===== src/rtl/gcd_dispatch.sv =====
// Operand-pair FIFO feeding an external GCD engine, with a zero bypass,
// an engine watchdog and a held result port.
module gcd_dispatch #(
  parameter int FIFO_DEPTH = 4,
  parameter int TIMEOUT    = 31
) (
  input  logic       clk,
  input  logic       reset,
  input  logic       in_valid,
  output logic       in_ready,
  input  logic [3:0] in_x,
  input  logic [3:0] in_y,
  output logic       eng_load,
  output logic [3:0] eng_x,
  output logic [3:0] eng_y,
  input  logic       eng_valid,
  input  logic [3:0] eng_gcd,
  output logic       out_valid,
  input  logic       out_ready,
  output logic [3:0] out_gcd,
  output logic [3:0] out_x,
  output logic [3:0] out_y,
  output logic       out_err,
  output logic       busy
);

  localparam int AW = $clog2(FIFO_DEPTH);
  localparam int CW = AW + 1;
  localparam logic [CW-1:0] FULL_CNT = CW'(FIFO_DEPTH);
  localparam logic [7:0]    LAST = 8'(TIMEOUT - 1);

  localparam logic [1:0] IDLE = 2'd0;
  localparam logic [1:0] LOAD = 2'd1;
  localparam logic [1:0] WAIT = 2'd2;
  localparam logic [1:0] HOLD = 2'd3;

  typedef struct packed {
    logic [3:0] x;
    logic [3:0] y;
  } pair_t;

  pair_t          mem [FIFO_DEPTH];
  pair_t          head;
  logic [AW-1:0]  wr_ptr;
  logic [AW-1:0]  rd_ptr;
  logic [CW-1:0]  count;
  logic [1:0]     state;
  logic [7:0]     wait_cnt;
  logic           push;
  logic           pop;
  logic           head_zero;

  // Full blocks pushes even when a pop happens this cycle.
  assign in_ready  = (count != FULL_CNT);
  assign push      = in_valid && in_ready;
  assign pop       = (state == IDLE) && (count != '0);
  assign head      = mem[rd_ptr];
  assign head_zero = (head.x == 4'd0) || (head.y == 4'd0);

  always_ff @(posedge clk) begin
    if (push) begin
      mem[wr_ptr] <= '{x: in_x, y: in_y};
    end
  end

  always_ff @(posedge clk or negedge reset) begin
    if (!reset) begin
      wr_ptr <= '0;
      rd_ptr <= '0;
      count  <= '0;
    end else begin
      if (push) begin
        wr_ptr <= wr_ptr + 1'b1;
      end
      if (pop) begin
        rd_ptr <= rd_ptr + 1'b1;
      end
      unique case ({push, pop})
        2'b10:   count <= count + 1'b1;
        2'b01:   count <= count - 1'b1;
        default: count <= count;
      endcase
    end
  end

  always_ff @(posedge clk or negedge reset) begin
    if (!reset) begin
      state     <= IDLE;
      wait_cnt  <= '0;
      eng_load  <= 1'b0;
      eng_x     <= '0;
      eng_y     <= '0;
      out_valid <= 1'b0;
      out_gcd   <= '0;
      out_x     <= '0;
      out_y     <= '0;
      out_err   <= 1'b0;
      busy      <= 1'b0;
    end else begin
      unique case (state)
        IDLE: begin
          if (pop) begin
            out_x <= head.x;
            out_y <= head.y;
            busy  <= 1'b1;
            if (head_zero) begin
              // The OR yields the nonzero operand, or 0 when both are 0.
              out_gcd   <= head.x | head.y;
              out_err   <= (head.x | head.y) == 4'd0;
              out_valid <= 1'b1;
              state     <= HOLD;
            end else begin
              eng_x    <= head.x;
              eng_y    <= head.y;
              eng_load <= 1'b1;
              state    <= LOAD;
            end
          end
        end
        LOAD: begin
          eng_load <= 1'b0;
          wait_cnt <= '0;
          state    <= WAIT;
        end
        WAIT: begin
          if (eng_valid) begin
            out_gcd   <= eng_gcd;
            out_err   <= 1'b0;
            out_valid <= 1'b1;
            state     <= HOLD;
          end else if (wait_cnt == LAST) begin
            out_gcd   <= 4'd0;
            out_err   <= 1'b1;
            out_valid <= 1'b1;
            state     <= HOLD;
          end else begin
            wait_cnt <= wait_cnt + 8'd1;
          end
        end
        HOLD: begin
          if (out_ready) begin
            out_valid <= 1'b0;
            busy      <= 1'b0;
            state     <= IDLE;
          end
        end
        default: state <= IDLE;
      endcase
    end
  end

endmodule

===== config.mk =====
export PLATFORM = asap7
export DESIGN_NAME = gcd_dispatch
export DESIGN_NICKNAME = d
export VERILOG_FILES = /design/src/rtl/gcd_dispatch.sv
export SDC_FILE = /design/constraint.sdc
export NUM_CORES = 1
export LEC_CHECK = 0
export BUFFER_PORTS_ARGS = -buffer_cell BUFx2_ASAP7_75t_R
export CAP_MARGIN = 25
export CORE_UTILIZATION = 55
export CORNER = BC
export CTS_BUF_LIST = BUFx8_ASAP7_75t_R
export CTS_CLUSTER_SIZE = 28
export DETAILED_ROUTE_END_ITERATION = 10
export PLACE_DENSITY = 0.92
export SYNTH_ARGS = -nofsm -noshare
export SYNTH_HDL_FRONTEND = slang
export SYNTH_SLANG_ARGS = --single-unit

===== constraint.sdc =====
# times in ps, capacitances in fF
create_clock -name clk -period 239 [get_ports clk]
set_clock_uncertainty 15 [all_clocks]
set_input_delay 23.9 -clock clk [delete_from_list [all_inputs] [get_ports clk]]
set_output_delay 23.9 -clock clk [all_outputs]
set_load 2 [all_outputs]

==> impl_metrics.env, run 1 <==
export IMPL_outcome="finished with violations"
export IMPL_violations="hold timing, setup timing"
export IMPL_grt_first_pass_wirelength_um=1610
export IMPL_dp_hpwl_um=748
export IMPL_start_kind="flop"
export IMPL_fin_hold_ws_ps=-3.20
export IMPL_netlist_area_leader_share_pct=29.3
export IMPL_io_buffers=41
export IMPL_synthCells=390
export IMPL_path_delay_family="compound AO/OA/AOI/OAI gates"
export IMPL_routed_wl_um=977
export IMPL_maxCapViolCount=0
export IMPL_die_width_um=11.8
export IMPL_regToRegStartpoint="rd_ptr[0]"
export IMPL_rsz0062_at_grt="true"
export IMPL_power_density_nw_per_um2=46100
export IMPL_final_core_util_pct=68.4
export IMPL_worstHoldPathType="input pin to async pin"
export IMPL_initial_core_util_pct=55.9
export IMPL_async_flop_share_pct=56.2
export IMPL_ys_ff_latch=73
export IMPL_worstPathArrival_ps=263
export IMPL_first_iter_violations=70
export IMPL_wl_per_cell_um=1.65
export IMPL_row_count=36
export IMPL_die_area_um2=140
export IMPL_drive_gt1_share_pct=31.9
export IMPL_post_route_min_period_ps=244
export IMPL_synthTopCellsByCount="INVx1, AO21x1, DFFASRHQNx1"
export IMPL_grt_overflow=0
export IMPL_ys_warnings_count=1
export IMPL_final_nets=533
export IMPL_cp_data_required_time_ps=258
export IMPL_drc=0
export IMPL_fp_dieH_um=11.8
export IMPL_synth_area_um2=53.1
export IMPL_path_clk_slew_ps=12
export IMPL_ys_seq_area_share_pct=46.8
export IMPL_grt_util_all_layers_pct=8.81
export IMPL_ios=42
export IMPL_clock_path_buffers=2
export IMPL_fin_crit_sh_pct=102
export IMPL_postRouteAntennaNets=0
export IMPL_drt_first_pass_iters=4
export IMPL_htree_num_levels=3
export IMPL_ir_drop_v=0.0145
export IMPL_r2r_end="eng_y[3]"
export IMPL_power_internal_mw=1.85
export IMPL_clock_root_buffer="BUFx8"
export IMPL_path_class="flop to flop"
export IMPL_synth_distinct_cells=32
export IMPL_cts_made_buffers=9
export IMPL_fin_ws_ps=-5.13
export IMPL_netSwitchingFraction_pct=38.2
export IMPL_yosysTopAreaCell="DFFASRHQNx1"
export IMPL_synthTopCellsByArea="DFFASRHQNx1, DFFHQNx1, AO21x1"
export IMPL_slowest_stage="DFFASRHQNx1"
export IMPL_num_antenna_cells=0
export IMPL_clock_latency_ps=40
export IMPL_grt_pass1_vias=3614
export IMPL_setup_viol=8
export IMPL_tightest_slew_ps=149
export IMPL_timing_fmax_ghz=4.10
export IMPL_grt_start_max_net_pins=42
export IMPL_power_frac_comb_pct=54.1
export IMPL_clockPowerShare_pct=12.4
export IMPL_worst_path_buf_inv=2
export IMPL_worst_r2r_path_depth=7
export IMPL_core_area_um2=95.0
export IMPL_hold_viol_final=3
export IMPL_yosys_most_used_dff="DFFASRHQNx1"
export IMPL_area_growth_pct=22.3
export IMPL_max_stage_delay_ps=52
export IMPL_cts_tree="built"
export IMPL_power_net_switching_mw=1.15
export IMPL_drv_slew=0
export IMPL_synthMostInstantiatedCell="INVx1"
export IMPL_cts_sinks=73
export IMPL_path_max_fanout=10
export IMPL_p_seq_share_pct=33.5
export IMPL_globalplace_congestion=0.568
export IMPL_vias=3791
export IMPL_avgSynthCellArea_um2=0.136
export IMPL_maxSlewHeadroom_pct=53.5
export IMPL_cp_end_kind="flop"
export IMPL_power_leakage_nw=34.5
export IMPL_crit_path_cell_trace="BUFx2 -> OA211x2 -> OR4x1 -> OA21x2 -> BUFx3 -> NAND3x2 -> AOI21x1"
export IMPL_total_power_mw=3.00
export IMPL_rrSetupSlack_ps=-5
export IMPL_via_per_inst=6.39
==> power by group through the flow <==
| stage | Combinational [mW] | Sequential, mW | Clock (mW) |
|---|---|---|---|
| after floorplan | 1.28 | 0.993 | 0 |
| after global placement | 1.56 | 1.01 | 0 |
| after detailed placement | 1.59 | 1.01 | 0 |
| after CTS | 1.61 | 1.00 | 0.375 |
| after global routing | 1.69 | 1.02 | 0.389 |
| final | 1.62 | 1.00 | 0.373 |
==> what timing repair did <==
item | CTS | global route
pin swaps | 0 | 3
setup buffers | 0 | 0
endpoints found under the hold margin | 74 | 0
endpoints found under the setup margin | 14 | 14
cloned | 0 | 1
hold buffers | 23 | 0
resized for setup | 0 | 4
==> cell families after synthesis <==
logic type	share of synthesized area, %
DFF	46.8
and+or+nand+nor	23.1
other	0.0823
AOI/OAI and AO/OA	19.3
buffers and inverters	8.34
xor gates and xnor gates	2.41
==> area by class of cell <==
type                    count  area, um2
clock buffers              10       1.75
clock inverters             6      0.437
fillers                   435       30.0
inverters                  56       2.46
multi-input cells         238       23.8
flip-flops and latches     73       24.9
well taps                  72       2.10
tie cells                  41       1.79
repair buffers             97       7.74
==> worst max-delay path by stage <==
stage | from | end | slack (ps) | cells after the start
5_1_grt | rd_ptr[0] | eng_y[3] | -11 | 8
6_report | rd_ptr[0] | eng_y[3] | -5 | 7
2_1_floorplan | rd_ptr[0] | eng_y[3] | 2 | 8
4_1_cts | rd_ptr[0] | eng_y[3] | -3 | 8
3_3_place_gp | rd_ptr[0] | out_valid | 4 | 7
3_5_place_dp | rd_ptr[0] | out_err | 0.7 | 7
==> state kept, by name, indices dropped and copies added, names as in the netlist <==
signal,flops
eng_x,4
busy,1
state,2
wait_cnt,8
out_gcd,4
rd_ptr,2
out_x,4
wr_ptr,2
out_err,1
eng_load,1
out_valid,1
eng_y,4
count,3
out_y,4
mem,32
==> stage by stage <==
step | setup TNS, ps | hold slack [ps] | setup WS, ps | instance area [um2] | instances
floorplan | 0 | -8.00 | 2.11 | 54.9 | 430
detailed placement | 0 | 23.9 | 0.651 | 60.9 | 553
finish | -35.2 | -3.20 | -5.13 | 65.0 | 593
global route | -101 | 1.09 | -10.6 | 65.0 | 593
global placement | 0 | 23.4 | 4.25 | 60.9 | 553
CTS | -29.8 | 2.45 | -3.17 | 64.8 | 592
==> worst reg2reg max path: stages, from the launching register on <==
cell,delay [ps]
DFFASRHQNx1,52
BUFx2,29
OA211x2,31
OR4x1,29
OA21x2,22
BUFx3,21
NAND3x2,28
AOI21x1,12
==> layer usage <==
metal,vias to the layer above,wire length (um),share of wire (%),global-route usage (%)
M7,-,0,0,0
M6,0,0,0,0
M5,0,25,2.6,2.65
M4,31,101,10,2.79
M3,230,502,51,18.8
M2,2030,348,36,18.7
M1,1500,-,-,-
==> cells in the final DEF, fill, tap and decap left out, drive strengths merged, types with 2 or more instances in the layout <==
| cell | n |
|---|---|
| TIEHI | 41 |
| AOI22 | 4 |
| AOI211 | 4 |
| OR4 | 10 |
| AND4 | 10 |
| AND2 | 5 |
| XOR2 | 3 |
| OA21 | 8 |
| DFFHQN | 32 |
| OR2 | 8 |
| BUF | 107 |
| NAND2 | 38 |
| OR3 | 8 |
| AND3 | 17 |
| OA211 | 18 |
| XNOR2 | 5 |
| INV | 62 |
| DFFASRHQN | 41 |
| AO21 | 45 |
| AO32 | 2 |
| NOR2 | 36 |
| AOI21 | 13 |
(Power assumes the default switching activity.)
==> run 2: changes to the inputs <==
==> constraint.sdc (replaced) <==
# times in ps, capacitances in fF
create_clock -name clk -period 239 [get_ports clk]
set_clock_uncertainty 15 [all_clocks]
set_input_delay 11.95 -clock clk [delete_from_list [all_inputs] [get_ports clk]]
set_output_delay 11.95 -clock clk [all_outputs]
set_load 2 [all_outputs]
==> impl_metrics.env, run 2 (synthesis gave the netlist of run 1 again) <==
export IMPL_power_frac_comb_pct=54.8
export IMPL_power_net_switching_mw=1.16
export IMPL_area_growth_pct=25.8
export IMPL_cts_sinks=73
export IMPL_reg_largest_list="mem x32, wait_cnt x8"
export IMPL_worst_r2r_path_depth=7
export IMPL_globalplace_congestion=0.568
export IMPL_first_iter_violations=71
export IMPL_grt_first_pass_wirelength_um=1680
export IMPL_cp_data_required_time_ps=250
export IMPL_hold_viol_final=5
export IMPL_postPlaceCellArea_um2=60.9
export IMPL_path_class="flop to flop"
export IMPL_slowest_stage="DFFASRHQNx1"
export IMPL_post_route_min_period_ps=244
export IMPL_die_width_um=11.8
export IMPL_clock_latency_ps=41
export IMPL_fin_crit_sh_pct=102
export IMPL_initial_core_util_pct=55.9
export IMPL_grt_pass1_vias=3745
export IMPL_tightest_slew_ps=148
export IMPL_max_stage_delay_ps=52
export IMPL_drv_slew=0
export IMPL_final_core_util_pct=70.4
export IMPL_worst_path_buf_inv=2
export IMPL_num_antenna_cells=0
export IMPL_clock_root_buffer="BUFx8"
export IMPL_cts_made_buffers=9
export IMPL_path_delay_family="simple AND/OR/NAND/NOR gates"
export IMPL_crit_path_cell_trace="BUFx2 -> OA211x2 -> OR2x2 -> OR4x2 -> BUFx4f -> AND4x1 -> AOI21x1"
export IMPL_drc=0
export IMPL_start_kind="flop"
export IMPL_post_place_cells=553
export IMPL_grt_start_max_net_pins=42
export IMPL_cp_num_cells=7
export IMPL_maxCapViolCount=0
export IMPL_ios=42
export IMPL_cp_endpoint="eng_y[3]"
export IMPL_via_per_inst=6.39
export IMPL_violations="hold timing, setup timing"
export IMPL_worstHoldPathType="input pin to async pin"
export IMPL_fin_hold_ws_ps=-4.17
export IMPL_die_area_um2=140
export IMPL_r2r_end="eng_y[3]"
export IMPL_final_cell_mix="BUFx2, INVx1, AO21x1, DFFASRHQNx1, TIEHIx1"
export IMPL_power_density_nw_per_um2=45600
export IMPL_ir_drop_v=0.0140
export IMPL_maxSlewHeadroom_pct=53.7
export IMPL_core_area_um2=95.0
export IMPL_routed_wl_um=1020
export IMPL_postRouteAntennaNets=0
export IMPL_p_seq_share_pct=32.9
export IMPL_largest_reg_flops=32
export IMPL_rsz0062_at_grt="true"
export IMPL_timing_fmax_ghz=4.09
export IMPL_drt_first_pass_iters=4
export IMPL_total_power_mw=3.05
export IMPL_vias=3958
export IMPL_power_leakage_nw=35.8
export IMPL_path_clk_slew_ps=12
export IMPL_htree_num_levels=3
export IMPL_final_nets=559
export IMPL_netSwitchingFraction_pct=38.2
export IMPL_drive_gt1_share_pct=35.1
export IMPL_fp_dieH_um=11.8
export IMPL_grt_util_all_layers_pct=9.22
export IMPL_postLayoutCellArea_um2=66.8
export IMPL_cp_end_kind="flop"
export IMPL_fin_ws_ps=-5.33
export IMPL_dp_slack_ps=0.651
export IMPL_worstPathArrival_ps=255
export IMPL_outcome="finished with violations"
export IMPL_rrSetupSlack_ps=-5
export IMPL_top_register="mem"
export IMPL_regToRegStartpoint="rd_ptr[0]"
export IMPL_grt_overflow=0
export IMPL_wl_per_cell_um=1.65
export IMPL_path_max_fanout=10
export IMPL_io_buffers=41
export IMPL_cp_startpoint="rd_ptr[0]"
export IMPL_dp_hpwl_um=748
export IMPL_row_count=36
export IMPL_clockPowerShare_pct=12.3
export IMPL_clock_path_buffers=2
export IMPL_power_internal_mw=1.89
export IMPL_fin_cells=619
export IMPL_cts_tree="built"
export IMPL_setup_tns_final_ps=-33.6
export IMPL_setup_viol=13
export IMPL_layout_commonest_cell="BUFx2"
-- run 2: final cells by class --
type                            count  area (um2)
Multi-Input combinational cell    238        23.8
Sequential cell                    73        24.9
Inverter                           56        2.46
Timing Repair Buffer              123        9.64
Fill cell                         424        28.2
Clock inverter                      6       0.437
Tie cell                           41        1.79
Tap cell                           72        2.10
Clock buffer                       10        1.75
-- run 2: worst min-delay path by stage --
stage | slack (ps) | endpoint | start
2_1_floorplan | -20 | busy | reset
3_3_place_gp | 16 | mem[3][6] | in_x[2]
3_5_place_dp | 17 | mem[1][6] | in_x[2]
4_1_cts | 2 | out_gcd[0] | eng_valid
5_1_grt | 1 | rd_ptr[0] | reset
6_report | -4 | rd_ptr[0] | reset
-- run 2: worst reg2reg max path, stage delays in order, from the launching register on --
cell and delay (ps):
DFFASRHQNx1 52, BUFx2 29, OA211x2 28, OR2x2 18, OR4x2 38, BUFx4f 22
AND4x1 18, AOI21x1 11
-- run 2: power by group through the flow --
stage | Sequential [mW] | Combinational [mW] | Clock (mW)
global route | 1.02 | 1.74 | 0.389
finish | 1.00 | 1.67 | 0.374
global placement | 1.01 | 1.56 | 0
CTS | 1.00 | 1.65 | 0.375
floorplan | 0.993 | 1.28 | 0
detailed placement | 1.01 | 1.59 | 0
-- run 2: timing repair --
action	CTS	global route
resized for setup	0	4
pin swaps	0	3
endpoints found under the setup margin	14	14
hold buffers	49	0
endpoints found under the hold margin	84	0
gates cloned	0	1
setup buffers	0	0
-- run 2: layer usage --
| layer | vias up | wire (um) | share of wire (%) | global-route usage, % |
|---|---|---|---|---|
| M1 | 1552 | - | - | - |
| M2 | 2135 | 344 | 34 | 18.9 |
| M3 | 237 | 543 | 53 | 20.4 |
| M4 | 34 | 106 | 10 | 2.88 |
| M5 | 0 | 26 | 2.5 | 2.65 |
| M6 | 0 | 0 | 0 | 0 |
| M7 | - | 0 | 0 | 0 |
==> run 3: changes to the inputs <==
--- a/config.mk
+++ b/config.mk
@@ -5,6 +5,7 @@
 export SDC_FILE = /design/constraint.sdc
 export NUM_CORES = 1
 export LEC_CHECK = 0
+export ABC_AREA = 1
 export BUFFER_PORTS_ARGS = -buffer_cell BUFx2_ASAP7_75t_R
 export CAP_MARGIN = 25
 export CORE_UTILIZATION = 55
@@ -12,7 +13,7 @@
 export CTS_BUF_LIST = BUFx8_ASAP7_75t_R
 export CTS_CLUSTER_SIZE = 28
 export DETAILED_ROUTE_END_ITERATION = 10
-export PLACE_DENSITY = 0.92
+export PLACE_DENSITY = 0.91
 export SYNTH_ARGS = -nofsm -noshare
 export SYNTH_HDL_FRONTEND = slang
 export SYNTH_SLANG_ARGS = --single-unit
==> impl_metrics.env, run 3 <==
export IMPL_largest_reg_flops=32
export IMPL_postLayoutCellArea_um2=71.4
export IMPL_dp_hpwl_um=751
export IMPL_cp_data_required_time_ps=251
export IMPL_yosys_most_used_dff="DFFASRHQNx1"
export IMPL_ys_seq_area_share_pct=43.8
export IMPL_die_area_um2=148
export IMPL_dp_slack_ps=-1.31
export IMPL_synthCells=414
export IMPL_routed_wl_um=1050
export IMPL_top_register="mem"
export IMPL_yosysTopAreaCell="DFFASRHQNx1"
export IMPL_postRouteAntennaNets=0
export IMPL_path_max_fanout=8
export IMPL_ir_drop_v=0.0139
export IMPL_power_density_nw_per_um2=46300
export IMPL_clock_latency_ps=42
export IMPL_postPlaceCellArea_um2=64.0
export IMPL_initial_core_util_pct=56.3
export IMPL_globalplace_congestion=0.568
export IMPL_fin_ws_ps=1.66
export IMPL_grt_pass1_vias=3962
export IMPL_cp_end_kind="flop"
export IMPL_grt_util_all_layers_pct=9.17
export IMPL_core_area_um2=101
export IMPL_via_per_inst=6.15
export IMPL_row_count=37
export IMPL_final_nets=591
export IMPL_cts_sinks=73
export IMPL_synthMostInstantiatedCell="NOR2x1"
export IMPL_reg_largest_list="mem x32, wait_cnt x8"
export IMPL_fp_dieH_um=12.2
export IMPL_setup_viol=0
export IMPL_total_power_mw=3.31
export IMPL_ys_warnings_count=1
export IMPL_drt_first_pass_iters=4
export IMPL_outcome="finished with violations"
export IMPL_post_route_min_period_ps=237
export IMPL_synth_distinct_cells=33
export IMPL_vias=4014
export IMPL_worstPathArrival_ps=250
export IMPL_htree_num_levels=3
export IMPL_layout_commonest_cell="BUFx2"
export IMPL_tightest_slew_ps=140
export IMPL_avgSynthCellArea_um2=0.137
export IMPL_synth_area_um2=56.8
export IMPL_grt_overflow=0
export IMPL_timing_fmax_ghz=4.21
export IMPL_slowest_stage="DFFASRHQNx1"
export IMPL_start_kind="flop"
export IMPL_maxCapViolCount=0
export IMPL_fin_hold_ws_ps=-0.249
export IMPL_grt_start_max_net_pins=42
export IMPL_clock_root_buffer="BUFx8"
export IMPL_synthTopCellsByArea="DFFASRHQNx1, DFFHQNx1, NOR2x1"
export IMPL_cts_made_buffers=9
export IMPL_max_stage_delay_ps=46
export IMPL_async_flop_share_pct=56.2
export IMPL_ios=42
export IMPL_drv_slew=0
export IMPL_cts_tree="built"
export IMPL_crit_path_cell_trace="BUFx6f -> INVx5 -> NOR2x2 -> NOR2x1 -> NOR2x1 -> NOR2x1 -> NAND2x2 -> NAND2x2 -> NOR2x2 -> BUFx6f -> NAND2x2 -> OAI21x1"
export IMPL_drive_gt1_share_pct=35.6
export IMPL_maxSlewHeadroom_pct=56.4
export IMPL_path_clk_slew_ps=13
export IMPL_worstHoldPathType="input pin to async pin"
export IMPL_num_antenna_cells=0
export IMPL_power_leakage_nw=38.1
export IMPL_final_cell_mix="BUFx2, NOR2x1, INVx1, NAND2x1"
export IMPL_die_width_um=12.2
export IMPL_io_buffers=41
export IMPL_grt_first_pass_wirelength_um=1770
export IMPL_path_delay_family="simple AND/OR/NAND/NOR gates"
export IMPL_wl_per_cell_um=1.60
export IMPL_rsz0062_at_grt="true"
export IMPL_path_class="flop to flop"
export IMPL_netlist_area_leader_share_pct=27.4
export IMPL_first_iter_violations=77
export IMPL_drc=0
export IMPL_clock_path_buffers=2
export IMPL_area_growth_pct=25.8
export IMPL_worst_path_buf_inv=3
export IMPL_ys_ff_latch=73
export IMPL_setup_tns_final_ps=0
export IMPL_fin_crit_sh_pct=99.3
export IMPL_hold_viol_final=1
export IMPL_synthTopCellsByCount="NOR2x1, INVx1, NAND2x1"
export IMPL_violations="hold timing"
run 3: final timing paths:
path | from | endpoint | slack [ps] | cells past startpoint
max in group asynchronous | reset | wait_cnt[3] | 178 | 3
min in group clk | in_valid | wr_ptr[0] | 1 | 4
worst max-delay path | rd_ptr[1] | eng_x[3] | 2 | 12
worst min register to register | eng_y[3] | eng_y[3] | 23 | 1
worst max register to register | rd_ptr[1] | eng_x[3] | 2 | 12
worst min-delay path | reset | count[1] | -0.2 | 3
run 3: final cells by class:
class,instances,area [um2]
fill,449,29.5
multi-input combinational,270,27.9
sequential,73,24.9
timing repair buffer,121,9.74
inverter,57,2.70
tap,74,2.16
tie,41,1.79
clock buffer,9,1.57
clock inverter,7,0.569
timing repair inverter,1,0.102
run 3: kinds of logic (layout without fill, tap and decap cells):
| group | count (synthesis) | after routing | share of synthesized area (%) |
|---|---|---|---|
| AO/OA/AOI/OAI | 101 | 101 | 19.5 |
| XOR/XNOR | 7 | 7 | 1.98 |
| buffers and inverters | 70 | 195 | 7.37 |
| flip-flops | 73 | 73 | 43.8 |
| other | 1 | 41 | 0.0771 |
| AND/OR/NAND/NOR | 162 | 162 | 27.3 |
run 3: report_power, final:
part | switching (mW) | total, mW | internal, mW
clock | 0.186 | 0.373 | 0.187
sequential | 0.174 | 0.997 | 0.823
combinational | 1.06 | 1.94 | 0.881
run 3: per-layer routing:
| layer | GRT usage (%) | wire length (um) | vias to the layer above | share of wire [%] |
|---|---|---|---|---|
| M6 | 0 | 0 | 2 | 0 |
| M2 | 18.9 | 361 | 2124 | 34 |
| M4 | 2.12 | 88 | 50 | 8.4 |
| M3 | 19.3 | 545 | 244 | 52 |
| M1 | - | - | 1592 | - |
| M7 | 0 | 2 | - | 0.19 |
| M5 | 4.53 | 48 | 2 | 4.6 |
run 3: worst register-to-register path: cells and delay by family (launching register included):
| family | cells | stage delay (ps) |
|---|---|---|
| compound gates | 1 | 5 |
| buf+inv | 3 | 54 |
| flops | 1 | 46 |
| simple gates | 8 | 104 |
run 3: timing repair:
action / in CTS / in global routing
pin swaps: 1 / 15
gates resized for setup: 0 / 4
setup buffers: 4 / 9
hold endpoints to repair: 81 / 0
hold buffers: 49 / 0
setup endpoints to repair: 6 / 18
cloned: 0 / 1
run 3: metrics by stage:
step           util, %  cells
6_report          70.8    653
5_1_grt           70.8    653
4_1_cts           69.6    643
3_5_place_dp      63.4    574
3_3_place_gp      63.4    574
2_1_floorplan        -    454
